File: config.mk
export PLATFORM = asap7
export DESIGN_NAME = div_32_flat
export DESIGN_NICKNAME = d
export VERILOG_FILES = /design/src/rtl/div_32_if.sv /design/src/rtl/div_32.sv /design/src/flat_wrapper.sv
export SDC_FILE = /design/constraint.sdc
export NUM_CORES = 1
export LEC_CHECK = 0
export BUFFER_PORTS_ARGS = -buffer_cell BUFx2_ASAP7_75t_R
export CORE_ASPECT_RATIO = 0.5
export CORE_UTILIZATION = 35
export CORNER = WC
export DETAILED_ROUTE_END_ITERATION = 10
export GPL_ROUTABILITY_DRIVEN = 0
export PLACE_DENSITY = 0.52
export SLEW_MARGIN = 25
export SYNTH_ARGS = -nofsm -noshare
export SYNTH_HDL_FRONTEND = slang
export SYNTH_SLANG_ARGS = --single-unit
File: constraint.sdc
# times in ps, capacitances in fF
create_clock -name clock -period 1030 [get_ports clock]
set_input_delay 309 -clock clock [delete_from_list [all_inputs] [get_ports clock]]
set_output_delay 309 -clock clock [all_outputs]
set_load 5 [all_outputs]
File: src/rtl/div_32_if.sv
// Start/operand/result bundle between the execute-stage mult/div unit and the
// 32-bit multicycle divider.
interface div_32_if;
    logic        ctrl_DIV;
    logic [31:0] data_operandA;
    logic [31:0] data_operandB;
    logic [31:0] data_result;
    logic        data_exception;
    logic        data_resultRDY;
    logic        data_busy;

    modport master (
        output ctrl_DIV, data_operandA, data_operandB,
        input  data_result, data_exception, data_resultRDY, data_busy
    );

    modport slave (
        input  ctrl_DIV, data_operandA, data_operandB,
        output data_result, data_exception, data_resultRDY, data_busy
    );
endinterface

File: src/rtl/div_32.sv
// 32-bit signed divider: 32-step non-restoring shift/subtract on magnitudes,
// sign fix-up afterwards, fixed 34-clock start-to-strobe latency.
module div_32 (
    input  logic     clock,
    input  logic     reset_n,
    div_32_if.slave  bus
);
    localparam int DATA_W = 32;

    typedef enum logic [1:0] {IDLE, RUN, FIX, DONE} state_t;

    state_t                   state;
    logic [4:0]               count;
    logic [DATA_W-1:0]        result;
    logic                     exception;
    logic                     resultrdy;
    logic                     busy;

    logic signed [DATA_W:0]   rem;
    logic signed [DATA_W:0]   absb;
    logic [DATA_W-1:0]        dvd;
    logic [DATA_W-1:0]        quo;
    logic                     sign;
    logic                     bzero;

    logic signed [DATA_W:0]   rem_sh;
    logic signed [DATA_W:0]   rem_nxt;

    // Magnitude of a two's-complement value; |-2^31| lands as 0x80000000 unsigned.
    function automatic logic [DATA_W-1:0] f_mag(input logic signed [DATA_W-1:0] v);
        return v[DATA_W-1] ? -v : v;
    endfunction

    // Quotient sign restore with natural two's-complement wrap.
    function automatic logic [DATA_W-1:0] f_neg(input logic [DATA_W-1:0] q);
        return -q;
    endfunction

    always_comb begin
        rem_sh = $signed({rem[DATA_W-1:0], dvd[DATA_W-1]});
        if (!rem[DATA_W])
            rem_nxt = rem_sh - absb;
        else
            rem_nxt = rem_sh + absb;
    end

    always_ff @(posedge clock) begin
        if (bus.ctrl_DIV) begin
            dvd   <= f_mag(bus.data_operandA);
            absb  <= $signed({1'b0, f_mag(bus.data_operandB)});
            sign  <= bus.data_operandA[DATA_W-1] ^ bus.data_operandB[DATA_W-1];
            bzero <= (bus.data_operandB == '0);
            rem   <= '0;
            quo   <= '0;
        end else if (state == RUN) begin
            rem <= rem_nxt;
            dvd <= {dvd[DATA_W-2:0], 1'b0};
            quo <= {quo[DATA_W-2:0], ~rem_nxt[DATA_W]};
        end
    end

    // A start edge wins over every state, so an in-flight op is silently dropped.
    always_ff @(posedge clock or negedge reset_n) begin
        if (!reset_n) begin
            state     <= IDLE;
            count     <= '0;
            result    <= '0;
            exception <= 1'b0;
            resultrdy <= 1'b0;
            busy      <= 1'b0;
        end else if (bus.ctrl_DIV) begin
            state     <= RUN;
            count     <= '0;
            busy      <= 1'b1;
            resultrdy <= 1'b0;
        end else begin
            case (state)
                IDLE: resultrdy <= 1'b0;
                RUN: begin
                    count <= count + 5'd1;
                    if (count == 5'd31)
                        state <= FIX;
                end
                FIX: begin
                    result    <= bzero ? '0 : (sign ? f_neg(quo) : quo);
                    exception <= bzero;
                    state     <= DONE;
                end
                DONE: begin
                    resultrdy <= 1'b1;
                    busy      <= 1'b0;
                    state     <= IDLE;
                end
                default: state <= IDLE;
            endcase
        end
    end

    assign bus.data_result    = result;
    assign bus.data_exception = exception;
    assign bus.data_resultRDY = resultrdy;
    assign bus.data_busy      = busy;
endmodule

File: src/flat_wrapper.sv
// flat-port wrapper written by rule: the top's interface ports become plain ports
module div_32_flat 
  (clock, reset_n, bus_ctrl_DIV, bus_data_operandA, bus_data_operandB, bus_data_result, bus_data_exception, bus_data_resultRDY, bus_data_busy);
  div_32_if bus_i ();
  input  logic clock;
  input  logic reset_n;
  input wire logic [$bits(bus_i.ctrl_DIV)-1:0] bus_ctrl_DIV;
  input wire logic [$bits(bus_i.data_operandA)-1:0] bus_data_operandA;
  input wire logic [$bits(bus_i.data_operandB)-1:0] bus_data_operandB;
  output wire logic [$bits(bus_i.data_result)-1:0] bus_data_result;
  output wire logic [$bits(bus_i.data_exception)-1:0] bus_data_exception;
  output wire logic [$bits(bus_i.data_resultRDY)-1:0] bus_data_resultRDY;
  output wire logic [$bits(bus_i.data_busy)-1:0] bus_data_busy;
  assign bus_i.ctrl_DIV = bus_ctrl_DIV;
  assign bus_i.data_operandA = bus_data_operandA;
  assign bus_i.data_operandB = bus_data_operandB;
  assign bus_data_result = bus_i.data_result;
  assign bus_data_exception = bus_i.data_exception;
  assign bus_data_resultRDY = bus_i.data_resultRDY;
  assign bus_data_busy = bus_i.data_busy;
  div_32 u_core (.clock(clock), .reset_n(reset_n), .bus(bus_i));
endmodule
File: asap7_excerpts/config.mk
# Some lines of asap7/config.mk
# The design's config.mk overrides what is set with ?=.
export DONT_USE_CELLS          = *x1p*_ASAP7* *xp*_ASAP7*
export DONT_USE_CELLS          += SDF* ICG*
export MIN_ROUTING_LAYER       ?= M2
export MIN_CLK_ROUTING_LAYER   ?= M4
export MAX_ROUTING_LAYER       ?= M7
File: asap7_excerpts/tech.lef
# Some lines of asap7/lef/asap7_tech_1x_201209.lef
LAYER M1
  TYPE ROUTING ;
  DIRECTION VERTICAL ;
  PITCH 0.036 ;
  WIDTH 0.018 ;
END M1
LAYER M2
  TYPE ROUTING ;
  DIRECTION HORIZONTAL ;
  WIDTH 0.018 ;
  PITCH 0.045 0.036 ;
END M2
LAYER M3
  TYPE ROUTING ;
  DIRECTION VERTICAL ;
  PITCH 0.036 ;
  WIDTH 0.018 ;
END M3
LAYER M4
  TYPE ROUTING ;
  DIRECTION HORIZONTAL ;
  PITCH 0.048 ;
  WIDTH 0.024 ;
END M4
LAYER M5
  TYPE ROUTING ;
  DIRECTION VERTICAL ;
  PITCH 0.048 ;
  WIDTH 0.024 ;
END M5
LAYER M6
  TYPE ROUTING ;
  DIRECTION HORIZONTAL ;
  PITCH 0.064 ;
  WIDTH 0.032 ;
END M6
LAYER M7
  TYPE ROUTING ;
  DIRECTION VERTICAL ;
  PITCH 0.064 ;
  WIDTH 0.032 ;
  TYPE ROUTING ;
  DIRECTION VERTICAL ;
END M7
# Some lines of asap7/lef/asap7sc7p5t_28_R_1x_220121a.lef
SITE asap7sc7p5t
  CLASS CORE ;
  SIZE 0.054 BY 0.270 ;
END asap7sc7p5t
File: asap7_excerpts/setRC.tcl
# Some lines of asap7/setRC.tcl
# Resistance in kohm and capacitance in fF, per um of wire. Final timing uses extracted values instead.
set_layer_rc -layer M2 -resistance 4.62311E-02 -capacitance 1.84542E-01
set_layer_rc -layer M3 -resistance 3.63251E-02 -capacitance 1.53955E-01
set_layer_rc -layer M4 -resistance 2.03083E-02 -capacitance 1.89434E-01
set_layer_rc -layer M5 -resistance 1.93005E-02 -capacitance 1.71593E-01
set_layer_rc -layer M6 -resistance 1.18619E-02 -capacitance 1.76146E-01
set_layer_rc -layer M7 -resistance 1.25311E-02 -capacitance 1.47030E-01
set_wire_rc -signal -resistance 3.23151E-02 -capacitance 1.73323E-01
set_wire_rc -clock -resistance 5.13971E-02 -capacitance 1.44549E-01
File: asap7_excerpts/cells.lib
/* Parts of the Liberty data used for synthesis and timing (excerpt, values as in the source).
   Cells: for some kinds of gate, the type with the most instances after synthesis of run 1. It also
   covers part of the worst setup path after synthesis of run 1. Some of that path's arcs have their
   delay table, with only the index points near the path's slews and loads. Where several tables fit
   an arc's edges, the slowest sets its delay; tables that set no delay on this path are left out.
   All files have the units and conditions of the first. Other cells, attributes and tables are
   omitted. */
/* asap7/lib/NLDM/asap7sc7p5t_AO_RVT_SS_nldm_211120.lib.gz */
library (asap7sc7p5t_AO_RVT_SS_nldm_211120) {
  delay_model : table_lookup;
  capacitive_load_unit (1,ff);
  leakage_power_unit : "1pW";
  time_unit : "1ps";
  voltage_unit : "1V";
  nom_temperature : 100;
  nom_voltage : 0.63;
  operating_conditions (PVT_0P63V_100C) {
    process : 1;
    temperature : 100;
    voltage : 0.63;
  }
  cell (AO21x1_ASAP7_75t_R) {
    area : 0.08748;
    leakage_power () {
      value : 1595.57;
    }
    pin (Y) {
      direction : output;
      function : "(A1 * A2) + (B)";
    }
    pin (A1) {
      direction : input;
      capacitance : 0.514506;
      rise_capacitance : 0.514506;
      fall_capacitance : 0.50706;
    }
    pin (A2) {
      direction : input;
      capacitance : 0.528252;
      rise_capacitance : 0.528014;
      fall_capacitance : 0.528252;
    }
    pin (B) {
      direction : input;
      capacitance : 0.529141;
      rise_capacitance : 0.525341;
      fall_capacitance : 0.529141;
    }
  }
}
/* asap7/lib/NLDM/asap7sc7p5t_INVBUF_RVT_SS_nldm_220122.lib.gz */
library (asap7sc7p5t_INVBUF_RVT_SS_nldm_211120) {
  cell (BUFx2_ASAP7_75t_R) {
    area : 0.0729;
    leakage_power () {
      value : 1885.9;
    }
    pin (Y) {
      direction : output;
      function : "A";
    }
    pin (A) {
      direction : input;
      capacitance : 0.5065;
      rise_capacitance : 0.5065;
      fall_capacitance : 0.506375;
    }
  }
  cell (INVx1_ASAP7_75t_R) {
    area : 0.04374;
    leakage_power () {
      value : 707.158;
    }
    pin (Y) {
      direction : output;
      function : "!A";
    }
    pin (A) {
      direction : input;
      capacitance : 0.578766;
      rise_capacitance : 0.578766;
      fall_capacitance : 0.578112;
    }
  }
}
/* asap7/lib/NLDM/asap7sc7p5t_OA_RVT_SS_nldm_211120.lib.gz */
library (asap7sc7p5t_OA_RVT_SS_nldm_211120) {
  lu_table_template (delay_template_7x7_x1) {
    variable_1 : input_net_transition;
    variable_2 : total_output_net_capacitance;
  }
  cell (OAI21x1_ASAP7_75t_R) {
    area : 0.11664;
    pin (Y) {
      direction : output;
      function : "(!A1 * !A2) + (!B)";
      timing () {
        related_pin : "B";
        timing_sense : negative_unate;
        timing_type : combinational;
        when : "(!A1 * A2)";
        cell_rise (delay_template_7x7_x1) {
          index_1 ("20, 40, 80");
          index_2 ("0.72, 1.44");
          values ( \
            "13.127, 16.0985", \
            "17.3281, 21.4782", \
            "22.5273, 28.4069" \
          );
        }
      }
    }
    pin (A1) {
      direction : input;
      capacitance : 1.02824;
      rise_capacitance : 1.02824;
      fall_capacitance : 1.01848;
    }
    pin (A2) {
      direction : input;
      capacitance : 0.874367;
      rise_capacitance : 0.874367;
      fall_capacitance : 0.872499;
    }
    pin (B) {
      direction : input;
      capacitance : 1.16756;
      rise_capacitance : 1.16664;
      fall_capacitance : 1.16756;
    }
  }
}
/* asap7/lib/NLDM/asap7sc7p5t_SEQ_RVT_SS_nldm_220123.lib */
library (asap7sc7p5t_SEQ_RVT_SS_nldm_220123) {
  cell (DFFHQNx1_ASAP7_75t_R) {
    area : 0.2916;
    leakage_power () {
      value : 3148.24;
    }
    pin (QN) {
      direction : output;
      function : "IQN";
    }
    pin (CLK) {
      direction : input;
      capacitance : 0.446638;
      rise_capacitance : 0.446567;
      fall_capacitance : 0.446638;
    }
    pin (D) {
      direction : input;
      capacitance : 0.524726;
      rise_capacitance : 0.524726;
      fall_capacitance : 0.518657;
    }
    ff (IQN,IQNN) {
      clocked_on : "CLK";
      next_state : "!D";
    }
  }
}
/* asap7/lib/NLDM/asap7sc7p5t_SIMPLE_RVT_SS_nldm_211120.lib.gz */
library (asap7sc7p5t_SIMPLE_RVT_SS_nldm_211120) {
  lu_table_template (delay_template_7x7_x1) {
    variable_1 : input_net_transition;
    variable_2 : total_output_net_capacitance;
  }
  cell (NAND2x1_ASAP7_75t_R) {
    area : 0.08748;
    leakage_power () {
      value : 1019.9;
    }
    pin (Y) {
      direction : output;
      function : "(!A) + (!B)";
    }
    pin (A) {
      direction : input;
      capacitance : 0.924899;
      rise_capacitance : 0.924899;
      fall_capacitance : 0.89242;
    }
    pin (B) {
      direction : input;
      capacitance : 0.924444;
      rise_capacitance : 0.924352;
      fall_capacitance : 0.924444;
    }
  }
  cell (OR2x2_ASAP7_75t_R) {
    area : 0.08748;
    pin (Y) {
      direction : output;
      function : "(A) + (B)";
      timing () {
        related_pin : "B";
        timing_sense : positive_unate;
        timing_type : combinational;
        cell_fall (delay_template_7x7_x1) {
          index_1 ("20, 40, 80");
          index_2 ("1.44, 2.88");
          values ( \
            "38.7949, 44.0292", \
            "45.0362, 50.2291", \
            "54.9314, 60.3567" \
          );
        }
      }
    }
    pin (A) {
      direction : input;
      capacitance : 0.473034;
      rise_capacitance : 0.464643;
      fall_capacitance : 0.473034;
    }
    pin (B) {
      direction : input;
      capacitance : 0.486821;
      rise_capacitance : 0.486821;
      fall_capacitance : 0.485815;
    }
  }
  cell (OR3x1_ASAP7_75t_R) {
    area : 0.08748;
    pin (Y) {
      direction : output;
      function : "(A) + (B) + (C)";
      timing () {
        related_pin : "C";
        timing_sense : positive_unate;
        timing_type : combinational;
        cell_fall (delay_template_7x7_x1) {
          index_1 ("10, 20, 40");
          index_2 ("0.72, 1.44, 2.88");
          values ( \
            "44.2832, 49.8127, 58.8612", \
            "46.2898, 51.8108, 60.8392", \
            "49.9615, 55.4759, 64.4735" \
          );
        }
      }
    }
    pin (A) {
      direction : input;
      capacitance : 0.549179;
      rise_capacitance : 0.549179;
      fall_capacitance : 0.548439;
    }
    pin (B) {
      direction : input;
      capacitance : 0.510903;
      rise_capacitance : 0.504309;
      fall_capacitance : 0.510903;
    }
    pin (C) {
      direction : input;
      capacitance : 0.511424;
      rise_capacitance : 0.50249;
      fall_capacitance : 0.511424;
    }
  }
  cell (OR4x2_ASAP7_75t_R) {
    area : 0.11664;
    pin (Y) {
      direction : output;
      function : "(A) + (B) + (C) + (D)";
      timing () {
        related_pin : "D";
        timing_sense : positive_unate;
        timing_type : combinational;
        cell_fall (delay_template_7x7_x1) {
          index_1 ("20, 40");
          index_2 ("1.44, 2.88, 5.76");
          values ( \
            "73.4772, 80.8113, 92.2387", \
            "76.6052, 83.9316, 95.3649" \
          );
        }
      }
    }
    pin (A) {
      direction : input;
      capacitance : 0.552405;
      rise_capacitance : 0.552405;
      fall_capacitance : 0.549539;
    }
    pin (B) {
      direction : input;
      capacitance : 0.507768;
      rise_capacitance : 0.502004;
      fall_capacitance : 0.507768;
    }
    pin (C) {
      direction : input;
      capacitance : 0.505396;
      rise_capacitance : 0.498599;
      fall_capacitance : 0.505396;
    }
    pin (D) {
      direction : input;
      capacitance : 0.523285;
      rise_capacitance : 0.51394;
      fall_capacitance : 0.523285;
    }
  }
  cell (OR5x2_ASAP7_75t_R) {
    area : 0.13122;
    pin (Y) {
      direction : output;
      function : "(A) + (B) + (C) + (D) + (E)";
      timing () {
        related_pin : "D";
        timing_sense : positive_unate;
        timing_type : combinational;
        cell_fall (delay_template_7x7_x1) {
          index_1 ("20, 40");
          index_2 ("2.88, 5.76, 11.52");
          values ( \
            "96.8144, 109.426, 129.215", \
            "100.117, 112.712, 132.496" \
          );
        }
      }
    }
    pin (A) {
      direction : input;
      capacitance : 0.482378;
      rise_capacitance : 0.482378;
      fall_capacitance : 0.475361;
    }
    pin (B) {
      direction : input;
      capacitance : 0.432073;
      rise_capacitance : 0.428502;
      fall_capacitance : 0.432073;
    }
    pin (C) {
      direction : input;
      capacitance : 0.430421;
      rise_capacitance : 0.424835;
      fall_capacitance : 0.430421;
    }
    pin (D) {
      direction : input;
      capacitance : 0.432765;
      rise_capacitance : 0.425255;
      fall_capacitance : 0.432765;
    }
    pin (E) {
      direction : input;
      capacitance : 0.470521;
      rise_capacitance : 0.460639;
      fall_capacitance : 0.470521;
    }
  }
}
## The excerpt's cells in the synthesized netlist of run 1

Instances and area:

| cell | count | total area (µm²) |
|---|---|---|
| INVx1 | 145 | 6.342 |
| BUFx2 | 143 | 10.425 |
| DFFHQNx1 | 131 | 38.200 |
| AO21x1 | 126 | 11.022 |
| NAND2x1 | 117 | 10.235 |
| OR3x1 | 82 | 7.173 |
| OR2x2 | 30 | 2.624 |
| OAI21x1 | 27 | 3.149 |
| OR5x2 | 5 | 0.656 |
| OR4x2 | 1 | 0.117 |
| types not in the excerpt (35) | 726 | 100.675 |
| all cells | 1533 | 190.619 |

## Worst setup path after synthesis of run 1, arc by arc

OpenSTA, ideal clock, no wires.

| launch | value |
|---|---|
| kind | input to register |
| arrival at the input port | 309.0 ps |

Arc by arc:

| cell | timing arc | edge in and out | input transition (ps) | load (fF) | arc delay (ps) | output arrival (ps) |
|---|---|---|---|---|---|---|
| OR5x2 | E->Y | fall->fall | 0.0 | 2.50 | 91.3 | 400.3 |
| OR4x2 | D->Y | fall->fall | 39.2 | 2.41 | 81.4 | 481.7 |
| OR5x2 | D->Y | fall->fall | 33.4 | 2.91 | 99.1 | 580.9 |
| OR5x2 | E->Y | fall->fall | 41.6 | 3.42 | 103.6 | 684.5 |
| OR5x2 | E->Y | fall->fall | 44.4 | 2.91 | 101.7 | 786.2 |
| OR5x2 | E->Y | fall->fall | 41.7 | 2.44 | 98.8 | 885.0 |
| OR3x1 | C->Y | fall->fall | 38.7 | 1.98 | 58.6 | 943.6 |
| OR3x1 | C->Y | fall->fall | 31.3 | 1.41 | 53.7 | 997.3 |
| OR2x2 | B->Y | fall->fall | 25.9 | 1.54 | 41.0 | 1038.2 |
| OR3x1 | C->Y | fall->fall | 18.2 | 1.17 | 49.4 | 1087.6 |
| OAI21x1 | B->Y | fall->rise | 23.4 | 0.52 | 13.0 | 1100.6 |

| at the end point | value |
|---|---|
| arrival | 1100.6 ps |
| data required time | 1000.0 ps |
| path slack | -100.5 ps |

==> results of run 1 <==
## flip-flops by register name (all words and copies together) (netlist names)
| register | count |
|---|---|
| u_core.bus.data_resultRDY | 1 |
| u_core.bzero | 1 |
| u_core.absb | 32 |
| u_core.count | 5 |
| u_core.sign | 1 |
| u_core.rem | 33 |
| u_core.dvd | 32 |
| u_core.bus.data_busy | 1 |
| u_core.bus.data_exception | 1 |
| u_core.quo | 32 |
| u_core.bus.data_result | 32 |
| u_core.state | 2 |
## metal layers
metal | track usage (%) | wire [um] | up-vias | share of wire [%]
M1 | - | - | 5349 | -
M7 | 0 | 0 | - | 0
M4 | 1.39 | 185 | 107 | 4.6
M5 | 1.78 | 126 | 0 | 3.2
M6 | 0 | 0 | 0 | 0
M2 | 17.2 | 1680 | 7518 | 42
M3 | 15.6 | 1990 | 515 | 50
## power groups by stage
stage	combinational [mW]	sequential, mW	clock (mW)
floorplan	0.396	0.208	0
global placement	0.412	0.218	0
detailed placement	0.417	0.217	0
CTS	0.418	0.212	0.180
global route	0.437	0.214	0.186
finish	0.417	0.212	0.178
## metrics by stage
step	setup TNS, ps	std cells	setup slack [ps]	hold slack, ps	instance area [um^2]
after global routing	0	1752	91.0	85.0	206
after detailed placement	-14.2	1719	-10.2	82.9	197
after CTS	0	1751	101	82.7	206
after floorplan	-87.5	1574	-44.6	79.4	192
final	0	1752	98.9	81.2	206
after global placement	-9.43	1715	-7.09	82.1	196
## logic make-up (layout without fill, tap and decap cells)
kind of cell / after synthesis / count (layout) / share of synthesized area (%)
buffers and inverters: 295 / 322 / 9.32
AOI/OAI and AO/OA: 398 / 398 / 23.7
DFF: 173 / 173 / 28.4
xor gates and xnor gates: 151 / 151 / 12.7
other: 1 / 42 / 0.0229
adders and majority gates: 20 / 20 / 1.42
and+or+nand+nor: 495 / 495 / 24.4
## critical path: cells and delay by family
family                 cells  cell delay, ps
and+or+nand+nor           10             658
AOI/OAI and AO/OA          1              14
buffers and inverters      1              25
## layout make-up
class | instances | area (um^2) | share of cell area [%]
well taps | 151 | 4.40 | 2.14
clock buffers | 18 | 5.48 | 2.66
flip-flops and latches | 173 | 54.1 | 26.3
clock inverters | 14 | 3.25 | 1.58
inverters | 145 | 6.40 | 3.11
multi-input cells | 1064 | 119 | 57.6
tie cells | 42 | 1.84 | 0.891
repair buffers | 145 | 11.9 | 5.77
## cell usage after synthesis, types with 42 or more instances
cell         number  area [um^2]
AND2x2           54         4.72
AND3x1           69         6.04
AND4x1           45         4.59
AO21x1          126         11.0
BUFx2           143         10.4
DFFASRHQNx1      42         15.9
DFFHQNx1        131         38.2
INVx1           145         6.34
NAND2x1         117         10.2
OA211x2          85         9.91
OA21x2           68         6.94
OR3x1            82         7.17
XNOR2x2         112         18.0
## worst max-delay path by stage
stage / endpoint / depth (start not counted) / slack, ps
after floorplan: u_core.bzero / 11 / -45
after global placement: u_core.bzero / 12 / -7
after detailed placement: u_core.bzero / 12 / -10
after CTS: u_core.bzero / 12 / 101
after global routing: u_core.bzero / 12 / 91
final: u_core.bzero / 12 / 99
## placed cells by master (no fill, tap or decap), types with 3 or more instances in the layout
| cell type | count |
|---|---|
| NAND3x1 | 12 |
| OR4x1 | 16 |
| BUFx3 | 6 |
| OR5x2 | 5 |
| XNOR2x2 | 112 |
| XOR2x2 | 39 |
| AO221x1 | 5 |
| OA211x2 | 85 |
| AND4x1 | 45 |
| OAI22x1 | 28 |
| CKINVDCx6p67 | 3 |
| NOR2x1 | 33 |
| TIEHIx1 | 42 |
| MAJx2 | 19 |
| AO32x1 | 3 |
| OAI21x1 | 27 |
| DFFASRHQNx1 | 42 |
| OR2x2 | 30 |
| OA21x2 | 68 |
| OR3x1 | 82 |
| DFFHQNx1 | 130 |
| OR5x1 | 7 |
| BUFx2 | 130 |
| AND3x1 | 69 |
| NOR3x1 | 7 |
| BUFx16f | 19 |
| INVx5 | 3 |
| INVx1 | 143 |
| AND5x1 | 17 |
| AO21x1 | 126 |
| AND2x2 | 54 |
| AOI211x1 | 11 |
| AOI21x1 | 22 |
| AO31x2 | 9 |
| CKINVDCx8 | 3 |
| NAND2x1 | 117 |
==> impl_summary.txt, run 1 <==
----------------------------------------------------
[Synthesis]
  Total of flip-flops plus latches after synthesis ... 173
  Netlist area before placement ... 191 um^2
  Synthesized area divided by synthesized cell count ... 0.124 um^2
  Share of synthesized flip-flops with an asynchronous set or reset ... 24.3%
  Count of synthesis-stage warnings from yosys ... 1
  Share of synthesized area occupied by flip-flops and latches ... 28.4%
  Gate count of the mapped netlist ... 1533
  Top FF cell, synth ... DFFHQNx1
  Netlist cell types ... 45

[Finish]
  Number of nets in the final layout ... 1656
  Fraction of layout instances using a drive strength above 1 ... 38.1%
  # diodes ... 0
  Area overhead of the layout relative to synthesis ... 8.12%
  Finished Core Util ... 38.6%
  Layout fillers ... 2608

[Timing]
  Final worst clock skew ... 12.8 ps
  Final critical-path required period ... 931 ps
  Highest achievable clock rate ... 1070 MHz
  Max-slew headroom ... 30.6%
  Number of hold-slack violations in the final timing report ... 0
  Total count of max-transition violations in the final report ... 0
  Least-Margin Pin Slew ... 222 ps
  Final worst path period share ... 90.4%
  Unrepaired setup endpoints after global routing ... false
  Final setup violation count ... 0

[Critical path]
  Kind of launch point of the worst setup path ... input port
  Slowest-stage cell, CP ... OR5x2
  Data required time of the critical path ... 1106 ps
  Data arrival time of the critical path ... 1007 ps
  Delay of the slowest critical-path stage ... 88 ps
  Crit Reg-Reg Startpoint ... u_core.absb[0]
  Cell-by-cell trace of the critical path ... BUFx2 -> OR5x2 -> OR4x2 -> OR5x2 -> OR5x2 -> OR5x2 -> OR5x2 -> OR3x1 -> OR3x1 -> OR2x2 -> OR3x1 -> OAI21x1
  Critical path class ... input port to register
  Reg-to-reg setup timing slack ... 165 ps
  Critical-path maximum fanout ... 2
  Reg2reg path depth ... 11
  Crit. Startpoint ... bus_data_operandB[1]
  Endpoint of the most critical register-to-register path ... u_core.rem[30]
  Endpoint type of the worst setup path ... register
  Critical path's most frequent cell ... OR5x2

[Drt]
  Antenna-violating nets left ... 0
  Vias ... 13500
  WL final ... 3980 um
  Detailed router's first-iteration violation count ... 238
  Via-per-instance ratio ... 7.70
  Routed length per instance ... 2.27 um
  Number of DRC violations after detailed routing ... 0
  Number of search-and-repair iterations in the first detailed-routing pass ... 4

[Clock network]
  Largest buffer count on any clock path ... 2
  Skew-Pair Late Insertion Delay ... 120 ps
  Post-CTS Setup Bufs ... 0
  Number of instances resized during post-cts repair ... 0
  TritonCTS clock tree ... done
  Sink count of the clock tree ... 173
  Maximum level of the CTS H-tree ... 4
  Clock root cell ... BUFx8
  Post-cts hold buffer count ... 0
  Number of clock buffers inserted by TritonCTS ... 17
  Reg clk slew, reported paths ... 26 ps

[Pwr]
  Portion of total power attributed to combinational logic ... 51.7%
  Max rail drop VDD ... 1.27 mV
  Share of total power consumed by net switching ... 36.3%
  Switching power ... 0.293 mW
  Total power draw ... 0.807 mW
  Clock power share ... 22.1%
  Proportion of power drawn by flip-flops and latches ... 26.3%
  Internal power summed over all cells ... 0.512 mW
  Total power per unit cell area ... 3920 nW/um^2
  Leakage power summed over all cells ... 2350 nW

[Floorplan]
  Die extent in x ... 35.0 um
  Placement row count ... 60
  Initial Utilization ... 35.7%
  Die Area ... 648 um^2
  Die Span Y ... 18.5 um
  Core region area ... 534 um^2
  Top-level I/O count ... 102

[GRT]
  Residual overflow from global routing ... 0
  Total global routing track utilization ... 7.42%
  Wire length of the first global-routing pass ... 6370 um
  Vias in the first global route ... 12800
  Pin count of the biggest net entering global routing ... 64

[Min path]
  Worst hold stages ... 1
  Endpoint of the worst hold path ... u_core.bus.data_result[17]
  Class of the tightest hold or removal check ... register to register
  Hold path start ... u_core.bus.data_result[17]

[Run]
  Count of max-cap constraint violations ... 0

[Place]
  Sum of net half-perimeters after detailed placement ... 2920 um
  Buffers on Ports ... 101

[Run status]
  Outcome ... complete, no violations

----------------------------------------------------
No activity file was read; power rests on OpenSTA's default activity.
==> run 2: changes to the inputs <==
--- a/config.mk
+++ b/config.mk
@@ -6,7 +6,7 @@
 export NUM_CORES = 1
 export LEC_CHECK = 0
 export BUFFER_PORTS_ARGS = -buffer_cell BUFx2_ASAP7_75t_R
-export CORE_ASPECT_RATIO = 0.5
+export CORE_ASPECT_RATIO = 0.75
 export CORE_UTILIZATION = 35
 export CORNER = WC
 export DETAILED_ROUTE_END_ITERATION = 10
==> run 2 against run 1 <==
  * Fmax down 1.1%
  * Final area rose by 0.18%
  * Cell count grew 2.0%
  * Sequential power about the same
  * Utilization shrank 0.19 points
  * Setup slack worse by 11 ps
  * Register-to-register slack worse by 12 ps
  * First-iteration DRC count is 6.7% higher
  * Worst hold slack gained 0.084 ps
  * Combinational power hardly changed
  * Via count barely moved
  * Total power rose by 0.12%
==> impl_summary.txt, run 2 (synthesis results as in run 1) <==
----------------------------------------------------
[Finish]
  Max FFs per register ... 33 (unchanged)
  Fin cells ... 1787 (+2.0%)
  Area taken by multi-input logic gates ... 119 um^2 (unchanged)
  Number of nets in the final layout ... 1656 (unchanged)
  Register with the highest flop count ... u_core.rem
  Most common cell after layout, fill and taps aside ... INVx1
  Layout fillers ... 2615 (+0.27%)
  Finished Core Util ... 38.4% (-0.19 points)
  Leading cell types in the layout, fill and taps excluded ... INVx1 (143), BUFx2 (133), DFFHQNx1 (130)
  # diodes ... 0 (unchanged)
  Area overhead of the layout relative to synthesis ... 8.32%
  Fraction of layout instances using a drive strength above 1 ... 38.1% (unchanged)
  Seq. cell area ... 54.1 um^2 (unchanged)
  Layout Cell Area excl Fill ... 206 um^2 (+0.18%)

[Drt]
  Via-per-instance ratio ... 7.55 (-1.9%)
  Detailed router's first-iteration violation count ... 254 (+6.7%)
  Routed wl M3 ... 1870 um (-6.1%)
  Routed length per instance ... 2.23 um (-1.7%)
  Number of DRC violations after detailed routing ... 0 (unchanged)
  Number of search-and-repair iterations in the first detailed-routing pass ... 4 (unchanged)
  M2 layer wirelength in the final routing ... 1760 um (+4.8%)
  M4 routed WL ... 230 um (+24%)
  WL final ... 3990 um (+0.28%)
  Vias ... 13500 (+0.022%)
  Antenna-violating nets left ... 0 (unchanged)

[Critical path]
  Cell-by-cell trace of the critical path ... BUFx2 -> OR5x2 -> OR4x2 -> OR5x2 -> OR5x2 -> OR5x2 -> OR5x2 -> OR3x1 -> OR3x1 -> OR2x2 -> OR3x1 -> OAI21x1
  Endpoint type of the worst setup path ... register
  Critical path's most frequent cell ... OR5x2
  Kind of launch point of the worst setup path ... input port
  Data required time of the critical path ... 1108 ps (about the same)
  Data arrival time of the critical path ... 1019 ps (+12 ps)
  Critical path class ... input port to register
  Slowest-stage cell, CP ... OR5x2
  Delay of the slowest critical-path stage ... 94 ps (+6 ps)
  Critical-path maximum fanout ... 2 (unchanged)

[GRT]
  Pin count of the biggest net entering global routing ... 98 (+53%)
  Vias in the first global route ... 12400 (-3.0%)
  Wire length of the first global-routing pass ... 6290 um (-1.3%)
  Residual overflow from global routing ... 0 (unchanged)
  Total global routing track utilization ... 7.58% (+0.16 points)

[Pwr]
  Total power draw ... 0.808 mW (+0.12%)
  Leakage power summed over all cells ... 2340 nW (-0.62%)
  Max rail drop VDD ... 1.75 mV (+37%)
  Total power per unit cell area ... 3910 nW/um^2 (about the same)

[Clock network]
  Number of instances resized during post-cts repair ... 0 (unchanged)
  Maximum level of the CTS H-tree ... 4 (unchanged)
  Post-cts hold buffer count ... 0 (unchanged)
  TritonCTS clock tree ... done
  Sink count of the clock tree ... 173 (unchanged)
  Post-CTS Setup Bufs ... 0 (unchanged)
  Clock root cell ... BUFx8
  Largest buffer count on any clock path ... 2 (unchanged)
  Skew-Pair Late Insertion Delay ... 120 ps (about the same)
  Number of clock buffers inserted by TritonCTS ... 17 (unchanged)
  Reg clk slew, reported paths ... 23 ps (-3 ps)

[Floorplan]
  Top-level I/O count ... 102 (unchanged)
  Die Area ... 643 um^2 (-0.73%)
  Initial Utilization ... 35.5% (-0.24 points)
  Core region area ... 537 um^2 (+0.69%)
  Die Span Y ... 22.2 um (+20%)
  Die extent in x ... 28.9 um (-17%)
  Placement row count ... 74 (+23%)

[Place]
  Sum of net half-perimeters after detailed placement ... 2910 um (-0.54%)
  Number of placed instances with taps included ... 1753 (+2.0%)
  Cell area after placement ... 197 um^2 (+0.21%)
  Post-placement setup slack ... -25.4 ps (-15.2 ps)
  Buffers on Ports ... 101 (unchanged)

[Timing]
  Number of hold-slack violations in the final timing report ... 0 (unchanged)
  Final worst path period share ... 91.4% (+1.0 points)
  Total count of max-transition violations in the final report ... 0 (unchanged)
  Final setup violation count ... 0 (unchanged)
  Least-Margin Pin Slew ... 224 ps (+2.17 ps)
  Worst hold slack after final layout ... 81.3 ps (+0.0841 ps)
  Final setup TNS ... 0 ps (unchanged)
  Unrepaired setup endpoints after global routing ... false
  Final critical-path required period ... 942 ps (+10.6 ps)
  Least setup slack across all paths after layout ... 88.3 ps (-10.6 ps)
  Highest achievable clock rate ... 1060 MHz (-1.1%)
  Final worst clock skew ... 11.6 ps (-1.10 ps)
  Max-slew headroom ... 29.9% (-0.68 points)

[Run]
  Count of max-cap constraint violations ... 0 (unchanged)

[Min path]
  Class of the tightest hold or removal check ... register to register

[Run status]
  Outcome ... complete, no violations

----------------------------------------------------
## run 2: cell count changes in the layout (fill, tap and decap cells not counted), moves of 2 or more
cell          delta
BUFx10           +2
BUFx2            +3
BUFx3            -3
CKINVDCx6p67     -2
CKINVDCx8        -3
INVx8            +2
INVx5            -2
BUFx16f          -3
INVx6            +2
CKINVDCx5p33     +4
## run 2: worst max-delay path, delay by kind of cell
kind | cells | cell delay [ps]
buf+inv | 1 | 25
compound gates | 1 | 14
simple gates | 10 | 669
## run 2: report_power, final
part	leakage, nW	switching, mW	internal, mW
combinational	1690	0.188	0.227
sequential	492	0.0269	0.185
clock	151	0.0794	0.0987
total	2340	0.294	0.512
## run 2: path summary, 6_finish.rpt
check                                            from                          to  slack [ps]  cells after the start
min reg2reg                u_core.bus.data_result[19]  u_core.bus.data_result[19]          81                      1
max in group asynchronous                     reset_n             u_core.state[1]         652                      2
min in group asynchronous                     reset_n   u_core.bus.data_exception         205                      1
max                              bus_data_operandB[1]                u_core.bzero          88                     12
max reg2reg                            u_core.absb[1]              u_core.rem[30]         153                     11
min                        u_core.bus.data_result[19]  u_core.bus.data_result[19]          81                      1
## run 2: layout make-up
| class | count | share of cell area [%] |
|---|---|---|
| Sequential cell | 173 | 26.2 |
| Multi-Input combinational cell | 1064 | 57.5 |
| Tap cell | 186 | 2.63 |
| Inverter | 145 | 3.10 |
| Timing Repair Buffer | 145 | 5.50 |
| Clock buffer | 18 | 2.67 |
| Tie cell | 42 | 0.890 |
| Clock inverter | 14 | 1.51 |
## run 2: routing by layer
metal / global-route usage (%) / up-vias / share of wire [%]
M1: - / 5349 / -
M7: 0 / - / 0
M5: 1.96 / 2 / 3.3
M4: 2.13 / 96 / 5.8
M2: 18.1 / 7584 / 44
M6: 0 / 0 / 0
M3: 14.7 / 461 / 47
==> run 3: changes to the inputs <==
--- a/config.mk
+++ b/config.mk
@@ -5,12 +5,13 @@
 export SDC_FILE = /design/constraint.sdc
 export NUM_CORES = 1
 export LEC_CHECK = 0
-export BUFFER_PORTS_ARGS = -buffer_cell BUFx2_ASAP7_75t_R
+export BUFFER_PORTS_ARGS = -buffer_cell BUFx4_ASAP7_75t_R
 export CORE_ASPECT_RATIO = 0.75
 export CORE_UTILIZATION = 35
 export CORNER = WC
 export DETAILED_ROUTE_END_ITERATION = 10
 export GPL_ROUTABILITY_DRIVEN = 0
+export MAX_ROUTING_LAYER = M5
 export PLACE_DENSITY = 0.52
 export SLEW_MARGIN = 25
 export SYNTH_ARGS = -nofsm -noshare
==> run 3 against run 2 <==
  * Die area did not move
  * Critical path depth did not move
  * Sequential share of layout area fell by 0.29 points
  * Fmax fell by 1.3%
  * Non-clock buffer count fell by 2
  * Cell count fell by 0.11%
  * Sequential cell count did not move
  * Total power barely moved
==> impl_summary.txt, run 3 (synthesis results as in run 1) <==
----------------------------------------------------
[Timing]
  Max-slew headroom ... 32.5% (+2.6 points)
  Final setup violation count ... 0 (unchanged)
  Final worst path period share ... 92.6% (+1.2 points)
  Total count of max-transition violations in the final report ... 0 (unchanged)
  Unrepaired setup endpoints after global routing ... false
  Final worst clock skew ... 11.4 ps (-0.238 ps)
  Final critical-path required period ... 954 ps (+12.3 ps)
  Number of hold-slack violations in the final timing report ... 0 (unchanged)
  Least-Margin Pin Slew ... 216 ps (-8.23 ps)
  Worst hold slack after final layout ... 82.1 ps (+0.821 ps)
  Highest achievable clock rate ... 1050 MHz (-1.3%)

[Finish]
  Fraction of layout instances using a drive strength above 1 ... 38.0% (-0.077 points)
  # diodes ... 0 (unchanged)
  Area overhead of the layout relative to synthesis ... 9.55%
  Register with the highest flop count ... u_core.rem
  Most common cell after layout, fill and taps aside ... INVx1
  Number of nets in the final layout ... 1654 (-0.12%)
  Max FFs per register ... 33 (unchanged)
  Layout fillers ... 2631 (+0.61%)
  Leading cell types in the layout, fill and taps excluded ... INVx1 (143), DFFHQNx1 (130), AO21x1 (126)
  Finished Core Util ... 38.9% (+0.44 points)
  Layout Cell Area excl Fill ... 209 um^2 (+1.1%)

[Critical path]
  Data required time of the critical path ... 1107 ps (about the same)
  Crit Reg-Reg Startpoint ... u_core.absb[0]
  Data arrival time of the critical path ... 1031 ps (+12 ps)
  Slowest-stage cell, CP ... OR5x2
  Endpoint type of the worst setup path ... register
  Reg-to-reg setup timing slack ... 147 ps (-5 ps)
  Critical path's most frequent cell ... OR5x2
  Critical path class ... input port to register
  Cell-by-cell trace of the critical path ... BUFx4 -> OR5x2 -> OR4x2 -> OR5x2 -> OR5x2 -> OR5x2 -> OR5x2 -> OR3x1 -> OR3x1 -> OR2x2 -> OR3x1 -> OAI21x1
  Endpoint of the most critical register-to-register path ... u_core.rem[30]
  Critical-path maximum fanout ... 2 (unchanged)
  Delay of the slowest critical-path stage ... 95 ps (about the same)
  Number of buffers and inverters on the critical path ... 1 (unchanged)
  Kind of launch point of the worst setup path ... input port
  Reg2reg path depth ... 11 (unchanged)
  Cell family with the largest share of critical-path delay ... simple AND/OR/NAND/NOR gates

[Drt]
  Via-per-instance ratio ... 7.46 (-1.2%)
  Detailed router's first-iteration violation count ... 263 (+3.5%)
  Number of DRC violations after detailed routing ... 0 (unchanged)
  Vias ... 13300 (-1.3%)
  Routed length per instance ... 2.23 um (-0.34%)
  WL final ... 3970 um (-0.45%)
  Number of search-and-repair iterations in the first detailed-routing pass ... 4 (unchanged)
  Antenna-violating nets left ... 0 (unchanged)

[Run status]
  Outcome ... complete, no violations

[Floorplan]
  Core region area ... 537 um^2 (unchanged)
  Die Area ... 643 um^2 (unchanged)
  Die extent in x ... 28.9 um (unchanged)
  Placement row count ... 74 (unchanged)
  Initial Utilization ... 35.5% (unchanged)
  Top-level I/O count ... 102 (unchanged)
  Die Span Y ... 22.2 um (unchanged)

[Clock network]
  Largest buffer count on any clock path ... 2 (unchanged)
  Reg clk slew, reported paths ... 20 ps (-3 ps)
  Sink count of the clock tree ... 173 (unchanged)
  Maximum level of the CTS H-tree ... 4 (unchanged)
  Number of instances resized during post-cts repair ... 0 (unchanged)
  Skew-Pair Late Insertion Delay ... 119 ps (about the same)
  TritonCTS clock tree ... done
  Number of clock buffers inserted by TritonCTS ... 17 (unchanged)
  Post-cts hold buffer count ... 0 (unchanged)
  Clock root cell ... BUFx8
  Post-CTS Setup Bufs ... 0 (unchanged)

[Min path]
  Worst hold stages ... 1 (unchanged)
  Hold path start ... u_core.bus.data_result[31]
  Endpoint of the worst hold path ... u_core.bus.data_result[31]
  Class of the tightest hold or removal check ... register to register

[Place]
  Cell area after placement ... 200 um^2 (+1.1%)
  Buffers on Ports ... 101 (unchanged)
  Sum of net half-perimeters after detailed placement ... 2870 um (-1.4%)

[GRT]
  Total global routing track utilization ... 9.79% (+2.2 points)
  Vias in the first global route ... 12300 (-0.74%)
  Wire length of the first global-routing pass ... 6260 um (-0.54%)
  Residual overflow from global routing ... 0 (unchanged)
  Pin count of the biggest net entering global routing ... 84 (-14%)

[Pwr]
  Leakage power summed over all cells ... 2430 nW (+3.8%)
  Max rail drop VDD ... 1.67 mV (-4.4%)
  Total power draw ... 0.809 mW (about the same)
  Total power per unit cell area ... 3870 nW/um^2 (-1.1%)

[Run]
  Count of max-cap constraint violations ... 0 (unchanged)

----------------------------------------------------
[run 3: cell types whose count changed in the layout (fill, tap and decap cells not counted), moves of 2 or more]
cell / previous run / this run
BUFx2: 133 / 32
BUFx3: 3 / 1
BUFx4: 0 / 101
CKINVDCx5p33: 5 / 2
INVx4: 1 / 3
INVx5: 1 / 3
[run 3: worst max path at each step]
stage / from / end / slack, ps / depth (start not counted)
floorplan: bus_data_operandB[1] / u_core.bzero / -45 / 11
global placement: bus_data_operandB[1] / u_core.bzero / -35 / 12
detailed placement: bus_data_operandB[1] / u_core.bzero / -36 / 12
CTS: bus_data_operandB[1] / u_core.bzero / 77 / 12
global route: bus_data_operandB[1] / u_core.bzero / 65 / 12
finish: bus_data_operandB[1] / u_core.bzero / 76 / 12
[run 3: per-stage QoR]
step	std cells	setup WS, ps	TNS [ps]
after global routing	1785	65.5	0
final	1785	76.0	0
after CTS	1778	76.8	0
after global placement	1746	-34.5	-124
after floorplan	1574	-44.6	-87.5
after detailed placement	1746	-35.6	-130
[run 3: where the power goes]
part,switching (mW),total (mW),internal (mW)
clock network,0.0767,0.175,0.0981
registers,0.0261,0.212,0.185
logic,0.189,0.422,0.231
total,0.292,0.809,0.514
[run 3: worst reg2reg max path: stages, from the launching register on]
cell and delay [ps]:
DFFHQNx1 131, AND5x1 128, AND4x1 131, AND5x1 86, NOR2x1 29, XNOR2x2 63, AND4x1 64, AO221x1 52
AO211x2 54, AOI21x1 39, OA211x2 59, AO211x2 36
[run 3: cell type report]
class / instances / area (um^2) / area share, %
timing repair buffer: 143 / 14.5 / 6.93
clock inverter: 13 / 2.29 / 1.10
tap: 186 / 5.42 / 2.60
sequential: 173 / 54.1 / 25.9
multi-input combinational: 1064 / 119 / 56.8
tie: 42 / 1.84 / 0.880
clock buffer: 19 / 5.58 / 2.67
inverter: 145 / 6.40 / 3.07
[run 3: metal layers]
layer,track usage [%],vias to the layer above,part of all wire (%),wire (um)
M1,-,5345,-,-
M2,18.3,7455,45,1790
M3,14.4,417,46,1850
M4,2.12,97,5.5,217
M5,1.96,0,3.1,122
M6,-,0,0,0
M7,-,-,0,0
